File: config.mk
export PLATFORM = asap7
export DESIGN_NAME = jtag_tap_master
export DESIGN_NICKNAME = d
export VERILOG_FILES = /design/src/rtl/jtag_tap_master.sv
export SDC_FILE = /design/constraint.sdc
export NUM_CORES = 1
export LEC_CHECK = 0
export BUFFER_PORTS_ARGS = -buffer_cell BUFx2_ASAP7_75t_R
export CAP_MARGIN = 10
export CORE_ASPECT_RATIO = 0.8
export CORE_UTILIZATION = 40
export CORNER = BC
export DETAILED_ROUTE_END_ITERATION = 7
export PLACE_DENSITY_LB_ADDON = 0.12
export SETUP_SLACK_MARGIN = 15.0
export SLEW_MARGIN = 20
export SYNTH_ARGS = -nofsm -noshare
export SYNTH_HDL_FRONTEND = slang
export SYNTH_SLANG_ARGS = --single-unit
File: constraint.sdc
# times in ps, capacitances in fF
create_clock -name clk -period 1350 [get_ports clk]
set_input_delay 337.5 -clock clk [delete_from_list [all_inputs] [get_ports clk]]
set_output_delay 337.5 -clock clk [all_outputs]
set_load 3 [all_outputs]
File: src/rtl/jtag_tap_master.sv
// JTAG TAP master: walks the TAP through INIT, then one IR or DR
// scan per command, returning captured TDO bits on a response pulse.
module jtag_tap_master #(
  parameter int CLK_DIV = 2
) (
  input  logic        clk,
  input  logic        rst,
  input  logic        cmd_valid,
  output logic        cmd_ready,
  input  logic        cmd_ir,
  input  logic [5:0]  cmd_len,
  input  logic [63:0] cmd_data,
  output logic        rsp_valid,
  output logic [63:0] rsp_data,
  output logic        tck,
  output logic        tms,
  output logic        tdi,
  input  logic        tdo
);

  typedef enum logic [2:0] {
    INIT, IDLE, SEL, CAP, SHIFT, EXIT, UPD, DONE
  } state_t;

  localparam logic [7:0] DIV_MAX = 8'(CLK_DIV - 1);

  state_t      state, state_d;
  logic [6:0]  cnt, cnt_d, cnt_nxt, len7, last;
  logic [7:0]  div;
  logic        tms_d, tdi_d;
  logic        ir_q;
  logic [5:0]  len_q;
  logic [63:0] data_q, cap;
  logic        run, half_end, fall, rise, accept;

  assign run       = (state != IDLE) && (state != DONE);
  assign half_end  = run && (div == DIV_MAX);
  assign fall      = half_end && tck;
  assign rise      = half_end && !tck;
  assign cmd_ready = (state == IDLE) || (state == DONE);
  assign rsp_valid = (state == DONE);
  assign accept    = cmd_valid && cmd_ready;
  assign len7      = (len_q == 6'd0) ? 7'd64 : {1'b0, len_q};
  assign last      = len7 - 7'd1;
  assign cnt_nxt   = cnt + 7'd1;

  always_ff @(posedge clk or posedge rst) begin
    if (rst) state <= INIT;
    else     state <= state_d;
  end

  // Each transition fires on a falling tck edge and sets up
  // tms/tdi for the pulse that edge begins.
  always_comb begin
    state_d = state;
    cnt_d   = cnt;
    tms_d   = tms;
    tdi_d   = tdi;
    unique case (state)
      INIT: if (fall) begin
        if (cnt == 7'd5) begin
          state_d = IDLE;
          cnt_d   = '0;
          tms_d   = 1'b0;
        end else begin
          cnt_d = cnt_nxt;
          tms_d = (cnt != 7'd4);
        end
      end
      IDLE, DONE: begin
        if (accept) begin
          state_d = SEL;
          cnt_d   = '0;
          tms_d   = 1'b1;
          tdi_d   = 1'b0;
        end else if (state == DONE) begin
          state_d = IDLE;
        end
      end
      SEL: if (fall) begin
        if (ir_q && cnt == 7'd0) begin
          cnt_d = 7'd1;
        end else begin
          state_d = CAP;
          cnt_d   = '0;
          tms_d   = 1'b0;
        end
      end
      CAP: if (fall) begin
        if (cnt == 7'd0) begin
          cnt_d = 7'd1;
        end else begin
          state_d = SHIFT;
          cnt_d   = '0;
          tms_d   = (last == 7'd0);
          tdi_d   = data_q[0];
        end
      end
      SHIFT: if (fall) begin
        if (cnt == last) begin
          state_d = EXIT;
          cnt_d   = '0;
          tms_d   = 1'b1;
          tdi_d   = 1'b0;
        end else begin
          cnt_d = cnt_nxt;
          tms_d = (cnt_nxt == last);
          tdi_d = data_q[cnt_nxt[5:0]];
        end
      end
      EXIT: if (fall) begin
        state_d = UPD;
        tms_d   = 1'b0;
      end
      UPD: if (fall) begin
        state_d = DONE;
        tms_d   = 1'b0;
      end
      default: state_d = INIT;
    endcase
  end

  always_ff @(posedge clk or posedge rst) begin
    if (rst) begin
      cnt      <= '0;
      div      <= '0;
      tck      <= 1'b0;
      tms      <= 1'b1;
      tdi      <= 1'b0;
      ir_q     <= 1'b0;
      len_q    <= '0;
      data_q   <= '0;
      cap      <= '0;
      rsp_data <= '0;
    end else begin
      cnt <= cnt_d;
      tms <= tms_d;
      tdi <= tdi_d;
      if (!run) begin
        div <= '0;
        tck <= 1'b0;
      end else if (div == DIV_MAX) begin
        div <= '0;
        tck <= ~tck;
      end else begin
        div <= div + 8'd1;
      end
      if (accept) begin
        ir_q   <= cmd_ir;
        len_q  <= cmd_len;
        data_q <= cmd_data;
        cap    <= '0;
      end
      if (rise && state == SHIFT) cap[cnt[5:0]] <= tdo;
      if (fall && state == UPD)   rsp_data <= cap;
    end
  end

endmodule
==> results of run 1 <==
## where the power goes
| part | switching (W) | internal, W | leakage, nW |
|---|---|---|---|
| clock | 0.0000928 | 0.000112 | 5.57 |
| combinational | 0.0000147 | 0.00000516 | 82.4 |
| sequential | 0.000000418 | 0.000168 | 24.9 |
## cell usage after synthesis, drive strengths merged (19+ instances only)
| library cell | number | area (um2) |
|---|---|---|
| DFFASRHQN | 220 | 83.4 |
| OA21 | 155 | 15.8 |
| NAND2 | 140 | 12.2 |
| INV | 127 | 5.55 |
| AND3 | 86 | 8.35 |
| BUF | 83 | 6.62 |
| OR2 | 71 | 6.21 |
| AO21 | 58 | 5.07 |
| AOI211 | 57 | 9.97 |
| OA211 | 28 | 3.27 |
| AND2 | 24 | 2.22 |
| XNOR2 | 19 | 3.11 |
## worst min-delay path by stage
stage,endpoint,startpoint,slack (ps)
2_1_floorplan,data_q[48],data_q[48],46
3_3_place_gp,data_q[33],data_q[33],48
3_5_place_dp,data_q[33],data_q[33],48
4_1_cts,rsp_data[24],cap[24],46
5_1_grt,rsp_data[24],cap[24],49
6_report,rsp_data[24],cap[24],45
## flip-flops by register name, summed over array words and instances (netlist names)
signal	flops
cap	64
data_q	64
rsp_data	64
div	8
cnt	7
len_q	6
state	3
ir_q	1
tck	1
tdi	1
tms	1
## worst register-to-register path: cells and delay by family, from the launching register on
family | cells | stage delay (ps)
buffers and inverters | 3 | 127
AO/OA/AOI/OAI | 3 | 111
flip-flops | 1 | 78
AND/OR/NAND/NOR | 2 | 125
## logic make-up after synthesis
kind of cell,Yosys count
buf+inv,210
flops,220
simple gates,375
compound gates,326
xor+xnor,22
other cells,1
fa+ha+maj,1
## metal layers
layer / vias up / global-route usage
M1: 4252 / -
M3: 469 / 0.161
M6: 0 / 0.000963
M2: 6596 / 0.210
M7: - / 0
M4: 123 / 0.0198
M5: 4 / 0.0178
## stage by stage
step                total power (W)   util  cells
floorplan                  0.000188      -   1374
global placement           0.000192  0.447   1577
detailed placement         0.000192  0.447   1577
CTS                        0.000396  0.461   1601
global route               0.000404  0.462   1602
finish                     0.000393  0.462   1602
## layout make-up
type,instances,share of cell area
tie cells,220,0.0491
flip-flops and latches,220,0.425
well taps,136,0.0202
clock inverters,3,0.00290
inverters,127,0.0285
repair buffers,151,0.0585
multi-input cells,724,0.388
clock buffers,21,0.0272
==> results.yml, run 1 <==
outcome:
  status: "finished, violations left"
  failed_checks: "slew limit"
cts:
  htree_levels: 1
  clkSlewWorstSetupHoldPaths_ps: 16
  cts_buffers: 14
  postCtsHoldBufs: 0
  cts.sinks: 220
  cts_tree: "done"
  root_buffer: "BUFx8"
  cts_resized: 0
  clock_latency_ps: 65
  clockBufferDepth: 3
  cts_setup_buffers: 0
detailed_routing:
  drc: 0
  wl_per_cell_um: 2.25
  wl_m2_mm: 1.54
  routed-wl-m4_um: 228
  drt_iter0_drc: 336
  viasPerCell: 7.14
  routed-wl-m3_mm: 1.71
  antenna_left: 0
  routed_wl_mm: 3.61
  detail_route.first_pass.iterations: 4
  vias: 11444
  dr.max_layer_used: "M6"
sta:
  max_freq_mhz: 1560
  rsz0062_at_grt: "false"
  finalSetupViolCount: 0
  timing.final.hold_violations: 0
  period_needed_ps: 641
  slew_headroom: -0.517
  fin_crit_sh: 0.475
  tightest_slew_ps: 485
  hold_ws_ps: 45.4
  finalSetupTns_ps: 0
  setup_ws_ps: 709
  slew_viol_final: 86
  fin_skew_ps: 8.02
place:
  place_ws_ps: 689
  gp_congestion: 0.553
  portBuffers: 143
  dpl.hpwl_mm: 2.35
  placed_area_um2: 190
synth:
  yosysSeqAreaShare: 0.486
  synth_xor_area_frac: 0.0209
  avgSynthCellArea_um2: 0.149
  synth_compound_area_frac: 0.221
  synthFlopType: "DFFASRHQNx1"
  synth.distinct_cells: 39
  synthArstFlopShare: 1.00
  yosysWarnings: 1
  netlist_area_um2: 172
  synth_cells: 1155
  synthSimpleGateAreaFrac: 0.201
  synthAdderAreaFrac: 0.000764
  synth_comb_area_leader: "compound AO/OA/AOI/OAI gates"
  synth_seq_cells: 220
critical_path:
  critPathArrivalTime_ps: 304
  crit_buf_inv: 3
  worst_setup_path_endpoint: "cmd_ready"
  crit_path_top_delay_cell: "DFFASRHQNx1"
  critPathTopFamily: "buffers and inverters"
  path_cells: "OR2x2 -> AO21x1 -> INVx1 -> BUFx3 -> BUFx2"
  r2r_cells: 8
  start_kind: "flop"
  slowest_delay_ps: 76
  r2r-end: "cap[35]"
  critPathKind: "flop to output port"
  path_depth: 5
  reg2reg_slack_ps: 894
  startpoint: "state[1]"
  critPathRequiredTime_ps: 1013
  cp-end-kind: "output port"
  r2r_start: "state[1]"
  worst-path-max-fanout: 37
grt:
  grt.total_usage: 0.0833
  grt_pass1_vias: 10473
  overflow: 0
  grt_pass1_wl_mm: 5.65
  grt_max_degree: 121
finish:
  antennaDiodeCount: 0
  area_growth_pct: 14.2
  fill_cells: 2192
  nNetsFinal: 1533
  drive_gt1_frac: 0.331
  final_cell_mix: "DFFASRHQNx1, TIEHIx1, OA21x2"
  multi_input_area_um2: 76.2
  design_area_um2: 196
  register_area_um2: 83.4
floorplan:
  fp.dieW_um: 25.2
  rows: 68
  die-area_um2: 517
  coreArea_um2: 424
  die_h_um: 20.5
  io_pins: 144
  initial_core_util: 0.405
hold_path:
  hold_path.class: "flop to flop"
  hold_depth: 2
power:
  p_per_area_nw_per_um2: 2000
  p_leak_nw: 113
  vdd_drop_max_mv: 0.866
flow_run:
  max_cap_viol_count: 0
(Power assumes the default switching activity.)
==> run 2, diff against run 1 <==
Clock period 1350 ps to 520 ps, I/O delays scaled along.
==> results.yml, run 2 (synthesis results as in run 1) <==
outcome:
  status: "finished clean"
finish:
  antennaDiodeCount: 0
  area_growth_pct: 14.4
  design_area_um2: 196
  reg.largest.list: "cap: 64 flops, data_q: 64 flops, rsp_data: 64 flops"
  nNetsFinal: 1540
  final_cell_mix: "DFFASRHQNx1, TIEHIx1, OA21x2"
  drive_gt1_frac: 0.334
  layout.cells.non_filler: 1609
  fill_cells: 2227
grt:
  busiest_layer: "M2"
  grt.total_usage: 0.0834
  use_m2: 0.213
  overflow: 0
  grt_pass1_wl_mm: 5.65
  grt_pass1_vias: 10077
  grtUsagem3: 0.160
  grt_max_degree: 75
  use_m4: 0.0205
floorplan:
  rows: 68
  fp.dieW_um: 25.2
  die_h_um: 20.5
  coreArea_um2: 424
  die-area_um2: 517
  io_pins: 144
  initial_core_util: 0.405
sta:
  rsz0062_at_grt: "false"
  setup_ws_ps: 95.1
  tightest_slew_ps: 194
  slew_viol_final: 0
  fin_skew_ps: 6.88
  max_freq_mhz: 2350
  finalSetupViolCount: 0
  period_needed_ps: 425
  finalSetupTns_ps: 0
  fin_crit_sh: 0.817
  slew_headroom: 0.395
  timing.final.hold_violations: 0
critical_path:
  critPathKind: "flop to output port"
  start_kind: "flop"
  crit_path_top_delay_cell: "DFFASRHQNx1"
  critPathRequiredTime_ps: 390
  path_cells: "OR2x2 -> AO21x1 -> INVx1 -> BUFx6f -> BUFx2"
  cp-end-kind: "output port"
  critPathArrivalTime_ps: 295
  worst-path-max-fanout: 37
  r2r_start: "state[1]"
  startpoint: "state[1]"
  slowest_delay_ps: 77
cts:
  htree_levels: 1
  cts.sinks: 220
  cts_tree: "done"
  clockBufferDepth: 3
  cts_setup_buffers: 0
  cts_buffers: 14
  clkSlewWorstSetupHoldPaths_ps: 14
  postCtsHoldBufs: 0
  clock_latency_ps: 66
  cts_resized: 0
  root_buffer: "BUFx8"
place:
  place_ws_ps: 169
  placed_area_um2: 191
  place_inst: 1585
  dpl.hpwl_mm: 2.46
  gp_congestion: 0.553
  portBuffers: 143
detailed_routing:
  detail_route.first_pass.iterations: 4
  drt_iter0_drc: 277
  wl_per_cell_um: 2.25
  antenna_left: 0
  routed_wl_mm: 3.63
  viasPerCell: 7.10
  vias: 11417
  drc: 0
power:
  p_total_w: 0.000982
  p_per_area_nw_per_um2: 5000
  vdd_drop_max_mv: 2.23
  p_leak_nw: 113
flow_run:
  max_cap_viol_count: 0
hold_path:
  hold_path.class: "flop to flop"
  min_from: "cap[19]"
==> run 2: cell types whose count changed in the layout (fill, tap and decap cells not counted), sizes merged <==
cell,previous run,this run
BUF,172,177
CKINVDC,1,2
INV,129,130
==> run 2: path summary, 6_finish.rpt <==
| check | to | slack [ps] | cells past startpoint |
|---|---|---|---|
| worst max register to register | cap[9] | 158 | 8 |
| worst min-delay path | rsp_data[19] | 46 | 2 |
| min in group asynchronous | rsp_data[12] | 78 | 2 |
| max in group asynchronous | data_q[34] | 305 | 3 |
| worst min register to register | rsp_data[19] | 46 | 2 |
| worst max-delay path | cmd_ready | 95 | 5 |
==> run 2: power by group <==
| part | internal [W] | total, W | switching, W |
|---|---|---|---|
| Combinational | 0.0000131 | 0.0000513 | 0.0000381 |
| Sequential | 0.000436 | 0.000437 | 0.00000120 |
| Clock | 0.000253 | 0.000494 | 0.000241 |
| Total | 0.000702 | 0.000982 | 0.000280 |
==> run 2: layout make-up <==
class                      instances  area (um2)  share of cell area
tie                              220        9.62              0.0490
clock inverter                     5       0.904             0.00460
clock buffer                      19        4.67              0.0238
inverter                         127        5.60              0.0285
multi-input combinational        724        76.2               0.388
timing repair buffer             158        12.1              0.0615
tap                              136        3.97              0.0202
sequential                       220        83.4               0.425
==> run 2: critical path: cells and delay by family (launching register included) <==
| family | cells | cell delay [ps] |
|---|---|---|
| AND/OR/NAND/NOR | 1 | 33 |
| buffers and inverters | 3 | 66 |
| flip-flops | 1 | 77 |
| AO/OA/AOI/OAI | 1 | 35 |
==> run 2: metal layers <==
metal,vias up,wire length [um]
M4,121,256
M2,6491,1540
M1,4267,-
M5,0,107
M6,0,0
M7,-,0
M3,538,1720
==> run 2: through the flow <==
step	hold WS, ps	util
2_1_floorplan	46.1	-
3_3_place_gp	48.3	0.450
3_5_place_dp	47.7	0.450
4_1_cts	46.6	0.463
5_1_grt	48.2	0.463
6_report	45.9	0.463
==> run 3, diff against run 2 <==
Clock period 520 ps to 370 ps, I/O delays scaled along.
==> results.yml, run 3 (synthesis results as in run 1) <==
sta:
  period_needed_ps: 340
  max_freq_mhz: 2940
  finalSetupViolCount: 0
  slew_viol_final: 0
  fin_skew_ps: 5.59
  finalSetupTns_ps: 0
  timing.final.hold_violations: 0
  tightest_slew_ps: 189
  fin_crit_sh: 0.920
  rsz0062_at_grt: "false"
  slew_headroom: 0.411
place:
  placed_area_um2: 192
  portBuffers: 143
  gp_congestion: 0.555
  dpl.hpwl_mm: 2.55
power:
  vdd_drop_max_mv: 3.29
  p_per_area_nw_per_um2: 7040
  p_leak_nw: 115
finish:
  antennaDiodeCount: 0
  design_area_um2: 198
  final_cell_mix: "DFFASRHQNx1, TIEHIx1, OA21x2"
  fill_cells: 2237
  register_area_um2: 83.4
  area_growth_pct: 15.3
  drive_gt1_frac: 0.343
  multi_input_area_um2: 76.2
  reg.largest.list: "cap: 64 flops, data_q: 64 flops, rsp_data: 64 flops"
  nNetsFinal: 1558
cts:
  postCtsHoldBufs: 0
  cts_buffers: 14
  clockBufferDepth: 3
  htree_levels: 1
  root_buffer: "BUFx8"
  clkSlewWorstSetupHoldPaths_ps: 13
  clock_latency_ps: 63
  cts_tree: "done"
  cts.sinks: 220
critical_path:
  critPathRequiredTime_ps: 278
  r2r_cells: 7
  critPathArrivalTime_ps: 248
  worst-path-max-fanout: 11
  reg2reg_slack_ps: 71
  r2r_start: "cnt[0]"
  r2r-end: "tdi"
  critPathKind: "flop to output port"
  start_kind: "flop"
  cp-end-kind: "output port"
floorplan:
  die-area_um2: 517
  coreArea_um2: 424
  fp.dieW_um: 25.2
  io_pins: 144
  initial_core_util: 0.405
  die_h_um: 20.5
  rows: 68
detailed_routing:
  viasPerCell: 7.07
  drc: 0
  drt_iter0_drc: 247
  wl_per_cell_um: 2.25
  vias: 11498
  antenna_left: 0
  detail_route.first_pass.iterations: 4
  routed_wl_mm: 3.66
grt:
  grt_max_degree: 66
  grt.total_usage: 0.0841
  overflow: 0
  grt_pass1_vias: 10015
  grt_pass1_wl_mm: 5.69
hold_path:
  hold_path.class: "input port to flop"
  min_from: "cmd_data[29]"
  worstHoldEndpoint: "data_q[29]"
  hold_depth: 2
flow_run:
  max_cap_viol_count: 0
outcome:
  status: "finished clean"
## run 3: critical path: stages, from the launching register on
cell and delay [ps]:
DFFASRHQNx1 59, OR2x2 27, AO21x1 36, INVx2 33, BUFx2 25
## run 3: report_power, final
part / total [W] / internal (W) / switching [W]
clock network: 0.000705 / 0.000373 / 0.000332
logic: 0.0000741 / 0.0000201 / 0.0000539
registers: 0.000614 / 0.000612 / 0.00000172
## run 3: repair_timing
action,CTS,global route
resized for setup,1,0
endpoints found under the setup margin,1,0
setup buffers,1,0
## run 3: layout make-up
class	instances	share of cell area
tie	220	0.0486
multi-input combinational	724	0.385
timing repair buffer	176	0.0690
clock buffer	20	0.0250
clock inverter	4	0.00280
tap	136	0.0200
sequential	220	0.421
inverter	127	0.0284
## run 3: worst max-delay path by stage
stage	from	to	cells after the start	slack, ps
after global placement	state[2]	cap[4]	7	63
after CTS	state[1]	cmd_ready	4	26
after detailed placement	state[2]	cap[9]	7	61
final	state[1]	cmd_ready	4	30
after floorplan	rst	tms	1	84
after global routing	state[1]	cmd_ready	4	20
## run 3: per-stage QoR
step,setup slack [ps],power (W),hold slack (ps),cells,util
after CTS,26.1,0.00141,39.1,1627,0.466
after floorplan,83.5,0.000679,46.1,1374,-
after detailed placement,60.8,0.000703,47.6,1602,0.453
final,29.5,0.00139,41.8,1627,0.466
after global routing,19.6,0.00143,36.3,1627,0.466
after global placement,63.4,0.000703,47.8,1602,0.453
## run 3: layer usage
| layer | wire, um | vias to the layer above | global-route usage |
|---|---|---|---|
| M6 | 0 | 0 | 0 |
| M3 | 1750 | 499 | 0.160 |
| M1 | - | 4303 | - |
| M4 | 242 | 121 | 0.0207 |
| M5 | 111 | 0 | 0.0169 |
| M2 | 1560 | 6575 | 0.216 |
| M7 | 0 | - | 0 |
